**config.mk**
```make
export PLATFORM = asap7
export DESIGN_NAME = piece_spawn_ctrl_flat
export DESIGN_NICKNAME = d
export VERILOG_FILES = /design/src/rtl/piece_spawn_if.sv /design/src/rtl/piece_spawn_ctrl.sv /design/src/flat_wrapper.sv
export SDC_FILE = /design/constraint.sdc
export NUM_CORES = 1
export LEC_CHECK = 0
export BUFFER_PORTS_ARGS = -buffer_cell BUFx3_ASAP7_75t_R
export CORE_ASPECT_RATIO = 0.75
export CORE_UTILIZATION = 40
export CORNER = WC
export CTS_CLUSTER_DIAMETER = 20
export DETAILED_ROUTE_END_ITERATION = 8
export GPL_TIMING_DRIVEN = 0
export HOLD_SLACK_MARGIN = 15.0
export RECOVER_POWER = 100
export SLEW_MARGIN = 15
export SYNTH_ARGS = -nofsm -noshare
export SYNTH_HDL_FRONTEND = slang
export SYNTH_SLANG_ARGS = --single-unit
```
**constraint.sdc**
```tcl
# times in ps, capacitances in fF
create_clock -name clk -period 530 [get_ports clk]
set_input_delay 106 -clock clk [delete_from_list [all_inputs] [get_ports clk]]
set_output_delay 106 -clock clk [all_outputs]
set_load 2 [all_outputs]
```
**src/rtl/piece_spawn_if.sv**
```systemverilog
// Handshake bundle between the piece-spawn controller and its neighbours: game FSM
// commands in, queue head in, queue advance and falling/hold piece state out.
interface piece_spawn_if;
  logic       start;
  logic       clear;
  logic       lock_req;
  logic       hold_req;
  logic [3:0] queue_head;
  logic       pieces_remove;
  logic [3:0] falling_type;
  logic       falling_valid;
  logic       spawn_pulse;
  logic [3:0] held_type;
  logic       hold_used;

  // Queue handshake: queue_head != BLANK is "valid"; pieces_remove is the one-cycle
  // "ready" that consumes it, and it is raised only in the cycle the head is taken.
  modport master (
    output start, clear, lock_req, hold_req, queue_head,
    input  pieces_remove, falling_type, falling_valid, spawn_pulse, held_type, hold_used
  );

  modport slave (
    input  start, clear, lock_req, hold_req, queue_head,
    output pieces_remove, falling_type, falling_valid, spawn_pulse, held_type, hold_used
  );
endinterface

```
**src/rtl/piece_spawn_ctrl.sv**
```systemverilog
// Decides when the falling tetromino is taken from the next-pieces queue, applies the
// entry delay after lock, and owns the hold slot with its once-per-piece rule.
module piece_spawn_ctrl #(
  parameter int ENTRY_DELAY = 4,
  parameter int HOLD_ENABLE = 1
) (
  input  logic          clk,
  input  logic          rst_l,
  piece_spawn_if.slave  bus,
  output logic [1:0]    state_o
);

  localparam logic [3:0] BLANK = 4'd0;

  localparam logic [1:0] S_IDLE   = 2'd0;
  localparam logic [1:0] S_DELAY  = 2'd1;
  localparam logic [1:0] S_FETCH  = 2'd2;
  localparam logic [1:0] S_ACTIVE = 2'd3;

  localparam int CNT_W = (ENTRY_DELAY > 0) ? $clog2(ENTRY_DELAY + 1) : 1;
  localparam logic [CNT_W-1:0] CNT_INIT = (ENTRY_DELAY > 0) ? CNT_W'(ENTRY_DELAY - 1) : '0;
  localparam logic [1:0] S_AFTER_LOCK = (ENTRY_DELAY > 0) ? S_DELAY : S_FETCH;
  localparam logic HOLD_ON = (HOLD_ENABLE != 0);

  logic [1:0]       state_q, state_d;
  logic [CNT_W-1:0] cnt_q, cnt_d;
  logic             from_hold_q, from_hold_d;
  logic [3:0]       falling_type_q, falling_type_d;
  logic             falling_valid_q, falling_valid_d;
  logic             spawn_q, spawn_d;
  logic [3:0]       held_type_q, held_type_d;
  logic             hold_used_q, hold_used_d;
  logic             head_valid;
  logic             hold_ok;

  assign head_valid = (bus.queue_head != BLANK);
  assign hold_ok    = HOLD_ON && bus.hold_req && !hold_used_q;

  // Remove is tied to the exact cycle the head is latched, so the queue can only
  // advance once per visit to FETCH; clear suppresses it.
  assign bus.pieces_remove = (state_q == S_FETCH) && head_valid && !bus.clear;

  always_comb begin
    state_d         = state_q;
    cnt_d           = cnt_q;
    from_hold_d     = from_hold_q;
    falling_type_d  = falling_type_q;
    falling_valid_d = falling_valid_q;
    spawn_d         = 1'b0;
    held_type_d     = held_type_q;
    hold_used_d     = hold_used_q;

    if (bus.clear) begin
      state_d         = S_IDLE;
      cnt_d           = '0;
      from_hold_d     = 1'b0;
      falling_type_d  = BLANK;
      falling_valid_d = 1'b0;
      held_type_d     = BLANK;
      hold_used_d     = 1'b0;
    end else begin
      case (state_q)
        S_IDLE: begin
          if (bus.start) begin
            state_d = S_AFTER_LOCK;
            cnt_d   = CNT_INIT;
          end
        end
        S_DELAY: begin
          if (cnt_q == '0) state_d = S_FETCH;
          else             cnt_d   = cnt_q - CNT_W'(1);
        end
        S_FETCH: begin
          if (head_valid) begin
            falling_type_d  = bus.queue_head;
            falling_valid_d = 1'b1;
            spawn_d         = 1'b1;
            hold_used_d     = from_hold_q;
            from_hold_d     = 1'b0;
            state_d         = S_ACTIVE;
          end
        end
        S_ACTIVE: begin
          if (bus.lock_req) begin
            falling_valid_d = 1'b0;
            falling_type_d  = BLANK;
            state_d         = S_AFTER_LOCK;
            cnt_d           = CNT_INIT;
          end else if (hold_ok) begin
            if (held_type_q == BLANK) begin
              // Empty hold: stash the piece and fetch a fresh one with no entry delay.
              held_type_d     = falling_type_q;
              falling_valid_d = 1'b0;
              falling_type_d  = BLANK;
              from_hold_d     = 1'b1;
              state_d         = S_FETCH;
            end else begin
              held_type_d    = falling_type_q;
              falling_type_d = held_type_q;
              hold_used_d    = 1'b1;
              spawn_d        = 1'b1;
            end
          end
        end
        default: state_d = S_IDLE;
      endcase
    end
  end

  always_ff @(posedge clk or negedge rst_l) begin
    if (!rst_l) begin
      state_q         <= S_IDLE;
      cnt_q           <= '0;
      from_hold_q     <= 1'b0;
      falling_type_q  <= BLANK;
      falling_valid_q <= 1'b0;
      spawn_q         <= 1'b0;
      held_type_q     <= BLANK;
      hold_used_q     <= 1'b0;
    end else begin
      state_q         <= state_d;
      cnt_q           <= cnt_d;
      from_hold_q     <= from_hold_d;
      falling_type_q  <= falling_type_d;
      falling_valid_q <= falling_valid_d;
      spawn_q         <= spawn_d;
      held_type_q     <= held_type_d;
      hold_used_q     <= hold_used_d;
    end
  end

  assign bus.falling_type  = falling_type_q;
  assign bus.falling_valid = falling_valid_q;
  assign bus.spawn_pulse   = spawn_q;
  assign bus.held_type     = held_type_q;
  assign bus.hold_used     = hold_used_q;
  assign state_o           = state_q;

endmodule

```
**src/flat_wrapper.sv**
```systemverilog
// flat-port wrapper written by rule: the top's interface ports become plain ports
module piece_spawn_ctrl_flat 
#(
  parameter int ENTRY_DELAY = 4,
  parameter int HOLD_ENABLE = 1
)
  (clk, rst_l, state_o, bus_start, bus_clear, bus_lock_req, bus_hold_req, bus_queue_head, bus_pieces_remove, bus_falling_type, bus_falling_valid, bus_spawn_pulse, bus_held_type, bus_hold_used);
  piece_spawn_if bus_i ();
  input  logic clk;
  input  logic rst_l;
  output logic [1:0] state_o;
  input wire logic [$bits(bus_i.start)-1:0] bus_start;
  input wire logic [$bits(bus_i.clear)-1:0] bus_clear;
  input wire logic [$bits(bus_i.lock_req)-1:0] bus_lock_req;
  input wire logic [$bits(bus_i.hold_req)-1:0] bus_hold_req;
  input wire logic [$bits(bus_i.queue_head)-1:0] bus_queue_head;
  output wire logic [$bits(bus_i.pieces_remove)-1:0] bus_pieces_remove;
  output wire logic [$bits(bus_i.falling_type)-1:0] bus_falling_type;
  output wire logic [$bits(bus_i.falling_valid)-1:0] bus_falling_valid;
  output wire logic [$bits(bus_i.spawn_pulse)-1:0] bus_spawn_pulse;
  output wire logic [$bits(bus_i.held_type)-1:0] bus_held_type;
  output wire logic [$bits(bus_i.hold_used)-1:0] bus_hold_used;
  assign bus_i.start = bus_start;
  assign bus_i.clear = bus_clear;
  assign bus_i.lock_req = bus_lock_req;
  assign bus_i.hold_req = bus_hold_req;
  assign bus_i.queue_head = bus_queue_head;
  assign bus_pieces_remove = bus_i.pieces_remove;
  assign bus_falling_type = bus_i.falling_type;
  assign bus_falling_valid = bus_i.falling_valid;
  assign bus_spawn_pulse = bus_i.spawn_pulse;
  assign bus_held_type = bus_i.held_type;
  assign bus_hold_used = bus_i.hold_used;
  piece_spawn_ctrl #(.ENTRY_DELAY(ENTRY_DELAY), .HOLD_ENABLE(HOLD_ENABLE)) u_core (.clk(clk), .rst_l(rst_l), .bus(bus_i), .state_o(state_o));
endmodule
```
==> results of run 1 <==
==> metal layers <==
| layer | part of all wire | global-route usage | vias to the layer above |
|---|---|---|---|
| M2 | 0.41 | 0.1317 | 614 |
| M7 | 0 | 0 | - |
| M6 | 0 | 0 | 0 |
| M1 | - | - | 448 |
| M4 | 0.086 | 0.02621 | 19 |
| M3 | 0.45 | 0.1138 | 66 |
| M5 | 0.043 | 0.01774 | 0 |
==> worst paths after layout <==
check | from | to | slack, ps | cells past startpoint
max in group asynchronous | rst_l | u_core.bus.held_type[0]$_DFFE_PN0P_ | 452 | 1
setup / recovery | u_core.state_o[1]$_DFFE_PN0P_ | bus_pieces_remove | 60 | 4
min in group clk | u_core.cnt_q[2]$_DFFE_PN0P_ | u_core.cnt_q[2]$_DFFE_PN0P_ | 79 | 1
hold reg to reg | u_core.cnt_q[2]$_DFFE_PN0P_ | u_core.cnt_q[2]$_DFFE_PN0P_ | 79 | 1
setup reg to reg | u_core.state_o[1]$_DFFE_PN0P_ | u_core.bus.falling_type[0]$_DFFE_PN0P_ | 81 | 6
hold / removal | rst_l | u_core.cnt_q[0]$_DFFE_PN0P_ | 42 | 1
==> critical path: stages (launching register included) <==
cell and delay [ps]:
DFFASRHQNx1 94, BUFx2 50, INVx1 48, AND4x1 65, BUFx2 38
==> flip-flops by register name, summed over array words and instances, names as in the netlist <==
name,cells
u_core.bus.falling_type,4
u_core.bus.held_type,4
u_core.cnt_q,3
u_core.state_o,2
u_core.bus.falling_valid,1
u_core.bus.hold_used,1
u_core.bus.spawn_pulse,1
u_core.from_hold_q,1
==> kinds of logic (layout without fill, tap and decap cells) <==
family	after synthesis	count (layout)	share of synthesized area
and+or+nand+nor	33	33	0.2231
buffers and inverters	27	54	0.1010
AOI/OAI and AO/OA	33	33	0.2517
DFF	17	17	0.4214
other	1	17	0.002860
==> final cells by class <==
class / instances / area (sq um) / share of cell area
Multi-Input combinational cell: 66 / 7.173 / 0.3761
Sequential cell: 17 / 6.444 / 0.3379
Timing Repair Buffer: 23 / 1.808 / 0.09480
Tap cell: 38 / 1.108 / 0.05810
Inverter: 21 / 0.9331 / 0.04893
Tie cell: 17 / 0.7436 / 0.03899
Buffer: 6 / 0.4374 / 0.02294
Clock buffer: 4 / 0.4228 / 0.02217
==> placed cells by master, fill, tap and decap left out, drive strengths merged <==
master | netlist | final
BUF | 6 | 33
INV | 21 | 21
DFFASRHQN | 17 | 17
TIEHI | 1 | 17
OA21 | 9 | 9
AO21 | 7 | 7
NAND2 | 6 | 6
OA211 | 6 | 6
OR3 | 5 | 5
NOR2 | 5 | 5
AO221 | 5 | 5
AND4 | 4 | 4
OAI22 | 4 | 4
OR4 | 3 | 3
AND2 | 3 | 3
OR2 | 3 | 3
AND3 | 2 | 2
NOR3 | 2 | 2
OAI21 | 1 | 1
AOI21 | 1 | 1
==> through the flow <==
| stage | cells | total power [uW] | area (sq um) | utilization | setup WS [ps] |
|---|---|---|---|---|---|
| floorplan | 127 | 78.05 | 15.99 | - | 142.0 |
| global placement | 188 | 91.58 | 19.11 | 0.5267 | 111.6 |
| detailed placement | 188 | 91.81 | 19.11 | 0.5267 | 110.8 |
| CTS | 192 | 111.8 | 19.54 | 0.5384 | 94.77 |
| global route | 192 | 111.8 | 19.07 | 0.5255 | 41.57 |
| finish | 192 | 107.3 | 19.07 | 0.5255 | 59.71 |
==> power groups by stage <==
stage          Sequential, uW  Clock (uW)  Combinational, uW
6_report                 36.8        20.1               50.4
3_5_place_dp             37.7           0               54.1
4_1_cts                  37.0        20.5               54.3
5_1_grt                  37.3        21.5               53.0
2_1_floorplan            36.9           0               41.2
3_3_place_gp             37.6           0               54.0
==> flow_summary.yaml, run 1 <==
synthesis:
  synthArstFlopShare: 1.000
  avgSynthCellArea_sq_um: 0.1378
  synth-seq-cells: 17
  ys.flop_type: "DFFASRHQNx1"
  syn_inst: 111
  synthTopCellsByCount: "INVx1 (18), DFFASRHQNx1 (17), OA21x2 (9), AO21x1 (7)"
  seq_area_frac_synth: 0.4214
  ys_warn_count: 1
  yosys.area.top_type: "DFFASRHQNx1"
  synth_area_sq_um: 15.29
  yosysMostFrequentCell: "INVx1"
  synthTopCellsByArea: "DFFASRHQNx1 (42%), OA21x2 (6.0%), AO221x2 (5.2%)"
  synth_cell_types: 27
  yosysTopAreaCellShare: 0.4214
timing:
  fin_skew_ps: 8.354
  setup_viol: 0
  timing.fmax_ghz: 2.126
  slew_violations: 0
  layout_min_cycle_time_ps: 470.3
  post-route-period-util: 0.8873
  grt_setup_unrepaired: "false"
  setup_tns_ps: 0
  hold_violations: 0
  slew_headroom: 0.6448
  holdWs_ps: 42.04
  worst_pin_slew_ps: 113.7
route:
  num_vias: 1147
  wirelength_um: 302
  drtIter0Drc: 23
  vias_per_cell: 5.974
  drc: 0
  wire_per_inst_um: 1.573
  route.m4.wl_um: 26
  ant_nets: 0
  wl_m3_um: 137
  wirelength_m2_um: 123
  first_pass_iters: 4
clock_network:
  ctsResizeCount: 0
  cts-root-buf: "BUFx2"
  h-tree-depth: 1
  clock_latency_ps: 67
  cts_made_buffers: 3
  cts_buffer_depth: 2
  cts.clk_slew.worst_paths_ps: 50
  cts_setup_buffers: 0
  cts_tree: "done"
  postCtsHoldBufs: 0
  cts_sinks: 17
final_layout:
  nFillCells: 216
  num_antenna_cells: 0
  drive_above_1_share: 0.3961
  fin_nets: 165
  area_delta_synth_final_pct: 24.69
global_route:
  grt_overflow: 0
  grt_pass1_vias: 1152
  grt_pass1_wl_um: 505
  grt_use_total: 0.05931
  grt_max_degree: 18
floorplanning:
  dieArea_sq_um: 67.22
  die_x_um: 9.140
  fp-row-count: 19
  core_sq_um: 36.29
  start_util: 0.4214
  die_h_um: 7.355
  io-pin-count: 24
pwr:
  p_leak_uw: 0.1891
  vdd_drop_max_uv: 1509
  sequentialPowerShare: 0.343
  p_int_uw: 66.94
  share_comb_of_total_power: 0.470
  power.density_nw_per_um2: 5625
  sw_frac_of_total: 0.3743
  clockPowerShare: 0.188
  p_sw_uw: 40.15
place:
  gp_congestion: 0.4811
  hpwl_um: 241.9
  io_buffer_count: 23
worst_setup_path:
  critical_path.endpoint_type: "output pin"
  startpoint_type: "flip-flop"
  required_ps: 424
  crit_type: "flip-flop to output pin"
  crit_arrival_ps: 364
  path_max_fanout: 8
run:
  cap_violations: 0
min_path:
  worstHoldPathType: "input port to async pin"
outcome:
  status: "finished clean"
Note: power is estimated with default switching activity, not from simulation.
==> run 2: changes to the inputs <==
- PLACE_DENSITY: default -> 0.62
- SKIP_CTS_REPAIR_TIMING: default -> 1
==> run 2 against run 1 <==
Utilization stayed put. Critical path depth stayed put. Sequential share of layout area stayed put. Die area stayed put. Combinational power hardly changed. Sequential power hardly changed. Sequential cell count stayed put. Largest power group unchanged. Wire length is 2.3% lower. First-iteration DRC count is 130% higher. Clock power hardly changed. Register-to-register slack better by 2 ps. Clock-buffer cell count stayed put.
==> flow_summary.yaml, run 2 (synthesis results as in run 1) <==
global_route:
  grt_pass1_wl_um: 488
  grt_overflow: 0
  grt_pass1_vias: 1103
  grt_max_degree: 18
  grt_use_total: 0.05699
timing:
  setup_viol: 0
  setup_tns_ps: 0
  hold_violations: 0
  worst_pin_slew_ps: 112.7
  slew_violations: 0
  worst_slack_ps: 61.08
  timing.fmax_ghz: 2.133
  layout_min_cycle_time_ps: 468.9
  slew_headroom: 0.6479
  post-route-period-util: 0.8848
  grt_setup_unrepaired: "false"
  fin_skew_ps: 7.357
floorplanning:
  die_h_um: 7.355
  dieArea_sq_um: 67.22
  io-pin-count: 24
  core_sq_um: 36.29
  fp-row-count: 19
  die_x_um: 9.140
  start_util: 0.4214
worst_setup_path:
  cpMostUsedCell: "BUFx2"
  slowest_delay_ps: 93
  startpoint_type: "flip-flop"
  timing.rr.start: "u_core.state_o[1]$_DFFE_PN0P_"
  crit_chain: "BUFx2 > INVx1 > AND4x1 > BUFx2"
  r2r-end: "u_core.bus.falling_type[2]$_DFFE_PN0P_"
  r2r_slack_ps: 83
  crit_arrival_ps: 363
  required_ps: 424
  crit_buf_inv: 3
  crit_slowest_cell: "DFFASRHQNx1"
  critical_path.endpoint_type: "output pin"
  crit_type: "flip-flop to output pin"
  cp_top_family: "buffers and inverters"
  r2r_cells: 6
  path_max_fanout: 8
outcome:
  status: "finished clean"
final_layout:
  fin_util: 0.5255
  layout_common_cells: "BUFx2 (23), INVx1 (20), DFFASRHQNx1 (17), TIEHIx1 (17)"
  num_antenna_cells: 0
  layout.cells.most_common: "BUFx2"
  drive_above_1_share: 0.3961
  fin_nets: 165
  area_delta_synth_final_pct: 24.69
  instances_no_fill: 192
place:
  pre_cts_ws_ps: 111.0
  place_inst: 188
  gp_congestion: 0.4796
  hpwl_um: 237.6
  io_buffer_count: 23
clock_network:
  cts_made_buffers: 3
  cts_tree: "done"
  cts.clk_slew.worst_paths_ps: 48
  cts_buffer_depth: 2
  cts-root-buf: "BUFx2"
  cts_sinks: 17
  clock_latency_ps: 67
  h-tree-depth: 1
pwr:
  p_leak_uw: 0.1891
  power.density_nw_per_um2: 5625
  vdd_drop_max_uv: 1448
min_path:
  worstHoldPathType: "input port to async pin"
route:
  num_vias: 1154
  wirelength_m2_um: 125
  ant_nets: 0
  wirelength_um: 295
  route.m4.wl_um: 25
  wl_m3_um: 127
  drtIter0Drc: 54
  first_pass_iters: 2
  wire_per_inst_um: 1.536
  vias_per_cell: 6.010
  drc: 0
run:
  cap_violations: 0
## run 2: stage by stage
step / hold slack [ps] / instance area, sq um / power (uW)
finish: 41.97 / 19.07 / 107.3
global route: 42.43 / 19.07 / 111.8
CTS: 32.14 / 19.54 / 112.0
detailed placement: 81.69 / 19.11 / 91.85
global placement: 79.37 / 19.11 / 91.51
floorplan: 76.51 / 15.99 / 78.05
## run 2: power by group
group	switching [uW]	internal, uW	total (uW)
combinational	25.0	25.4	50.6
sequential	5.87	30.8	36.7
clock	9.24	10.7	20.0
## run 2: how the worst max path moves through the flow
stage	from	to	slack, ps	cells past startpoint
final	u_core.state_o[1]$_DFFE_PN0P_	bus_pieces_remove	61	4
after global routing	u_core.state_o[1]$_DFFE_PN0P_	bus_pieces_remove	49	4
after CTS	u_core.state_o[1]$_DFFE_PN0P_	bus_pieces_remove	97	4
after detailed placement	bus_clear	u_core.cnt_q[0]$_DFFE_PN0P_	111	8
after global placement	bus_clear	u_core.cnt_q[0]$_DFFE_PN0P_	112	8
after floorplan	u_core.state_o[0]$_DFFE_PN0P_	u_core.cnt_q[0]$_DFFE_PN0P_	142	6
## run 2: per-layer routing
layer / global-route usage / share of wire
M5: 0.01432 / 0.054
M3: 0.1063 / 0.43
M4: 0.02442 / 0.085
M2: 0.1325 / 0.42
M7: 0 / 0
M6: 0 / 0
## run 2: cell type report
| type | instances | area (sq um) |
|---|---|---|
| plain buffers | 6 | 0.4374 |
| flip-flops and latches | 17 | 6.444 |
| inverters | 21 | 0.9331 |
| tie cells | 17 | 0.7436 |
| multi-input cells | 66 | 7.173 |
| well taps | 38 | 1.108 |
| repair buffers | 23 | 1.808 |
| clock buffers | 4 | 0.4228 |
| fillers | 208 | 17.22 |
==> run 3: changes to the inputs <==
==> constraint.sdc (replaced) <==
# times in ps, capacitances in fF
create_clock -name clk -period 530 [get_ports clk]
set_input_delay 0 -clock clk [delete_from_list [all_inputs] [get_ports clk]]
set_output_delay 0 -clock clk [all_outputs]
set_load 2 [all_outputs]
==> run 3 against run 2 <==
Die area is the same. Setup slack gained 22 ps. Clock-buffer cell count is the same. Total power grew 1.3%. Worst hold slack lost 22 ps. Critical endpoint is now u_core.bus.falling_type[2]$_DFFE_PN0P_. Clock skew shrank 0.15 ps. Critical path depth grew 2. First-iteration DRC count shrank 13%. Via count grew 6.5%.
==> flow_summary.yaml, run 3 (synthesis results as in run 1) <==
place:
  hpwl_um: 237.6
  gp_congestion: 0.4796
  pre_cts_ws_ps: 126.5
  io_buffer_count: 23
  placed_area_sq_um: 19.11
min_path:
  min_to: "u_core.bus.falling_type[1]$_DFFE_PN0P_"
  holdPathStages: 4
  worstHoldPathType: "input port to flip-flop"
  min-delay-start: "bus_queue_head[1]"
global_route:
  busiest_layer: "M2"
  grt_pass1_vias: 1103
  grtUsagem2: 0.1325
  grt_util_m4: 0.02442
  m3_usage: 0.1063
  grt_use_total: 0.05699
  grt_max_degree: 18
  grt_overflow: 0
  grt_pass1_wl_um: 488
pwr:
  sequentialPowerShare: 0.338
  p_leak_uw: 0.2033
  total_power_uw: 108.7
  share_comb_of_total_power: 0.479
  p_int_uw: 68.13
  sw_frac_of_total: 0.3712
  power.density_nw_per_um2: 5441
  p_sw_uw: 40.34
  clockPowerShare: 0.183
  vdd_drop_max_uv: 1456
worst_setup_path:
  crit_arrival_ps: 486
  startpoint_type: "flip-flop"
  path_max_fanout: 8
  r2r_slack_ps: 83
  required_ps: 568
  crit_type: "flip-flop to flip-flop"
  r2r-end: "u_core.bus.falling_type[2]$_DFFE_PN0P_"
  critical_path.endpoint_type: "flip-flop"
  r2r_cells: 6
  timing.rr.start: "u_core.state_o[1]$_DFFE_PN0P_"
final_layout:
  layout.cells.most_common: "BUFx2"
  drive_above_1_share: 0.4398
  final_area_sq_um: 19.97
  num_antenna_cells: 0
  layout_common_cells: "BUFx2 (33), INVx1 (20), DFFASRHQNx1 (17), TIEHIx1 (17), BUFx3 (11)"
  fin_nets: 177
  area_delta_synth_final_pct: 30.60
clock_network:
  cts-root-buf: "BUFx2"
  cts_sinks: 17
  h-tree-depth: 1
  cts.clk_slew.worst_paths_ps: 48
  cts_made_buffers: 3
  clock_latency_ps: 67
  cts_tree: "done"
  cts_buffer_depth: 2
timing:
  post-route-period-util: 0.8442
  slew_violations: 0
  setup_tns_ps: 0
  hold_violations: 0
  grt_setup_unrepaired: "false"
  slew_headroom: 0.6503
  timing.fmax_ghz: 2.235
  layout_min_cycle_time_ps: 447.4
  worst_slack_ps: 82.60
  setup_viol: 0
  fin_skew_ps: 7.209
  worst_pin_slew_ps: 111.9
floorplanning:
  io-pin-count: 24
  core_sq_um: 36.29
  fp-row-count: 19
  die_h_um: 7.355
  dieArea_sq_um: 67.22
  start_util: 0.4214
  die_x_um: 9.140
route:
  ant_nets: 0
  drtIter0Drc: 47
  wire_per_inst_um: 1.500
  wirelength_um: 306
  vias_per_cell: 6.025
  first_pass_iters: 4
  drc: 0
  num_vias: 1229
outcome:
  status: "finished clean"
run:
  cap_violations: 0
run 3: changes by cell type in the layout (fill, tap and decap cells not counted):
cell / previous run / this run
BUFx3: 9 / 11
BUFx2: 23 / 33
run 3: how the worst max path moves through the flow:
stage	from	end	slack, ps	cells past startpoint
after floorplan	u_core.state_o[0]$_DFFE_PN0P_	u_core.cnt_q[0]$_DFFE_PN0P_	142	6
after global placement	u_core.state_o[0]$_DFFE_PN0P_	u_core.bus.falling_type[0]$_DFFE_PN0P_	127	5
after detailed placement	u_core.state_o[0]$_DFFE_PN0P_	u_core.bus.falling_type[0]$_DFFE_PN0P_	127	5
after CTS	u_core.state_o[0]$_DFFE_PN0P_	u_core.bus.falling_type[1]$_DFFE_PN0P_	120	5
after global routing	u_core.state_o[1]$_DFFE_PN0P_	u_core.bus.falling_type[0]$_DFFE_PN0P_	74	6
final	u_core.state_o[1]$_DFFE_PN0P_	u_core.bus.falling_type[2]$_DFFE_PN0P_	83	6
run 3: final cells by class:
cell class              instances  area, sq um
well taps                      38        1.108
clock buffers                   4       0.4228
plain buffers                   6       0.4374
fillers                       207        16.32
repair buffers                 35        2.712
multi-input cells              66        7.173
inverters                      21       0.9331
tie cells                      17       0.7436
flip-flops and latches         17        6.444
run 3: power by group through the flow:
stage                     registers [uW]  logic, uW  clock network, uW
after floorplan                     36.9       41.2                  0
after global placement              37.6       53.9                  0
after detailed placement            37.7       54.2                  0
after CTS                           37.0       54.5               20.6
after global routing                37.2       54.8               21.3
final                               36.7       52.1               19.9
run 3: metrics by stage:
step / hold WS [ps] / std cells / util
after floorplan: -28.25 / 127 / -
after global placement: 10.21 / 188 / 0.5267
after detailed placement: 11.11 / 188 / 0.5267
after CTS: -73.86 / 192 / 0.5384
after global routing: 14.83 / 204 / 0.5504
final: 19.50 / 204 / 0.5504
run 3: metal layers:
metal,wire length (um),part of all wire,vias to the layer above
M3,133,0.43,71
M7,0,0,-
M4,23,0.075,21
M1,-,-,472
M5,19,0.062,0
M6,0,0,0
M2,131,0.43,665
run 3: critical path, cell delays in order (launching register included):
cell         delay, ps
DFFASRHQNx1         92
BUFx2               49
OR3x1               71
NOR2x1              63
AO221x2             73
AO221x2             36
OA21x2              33
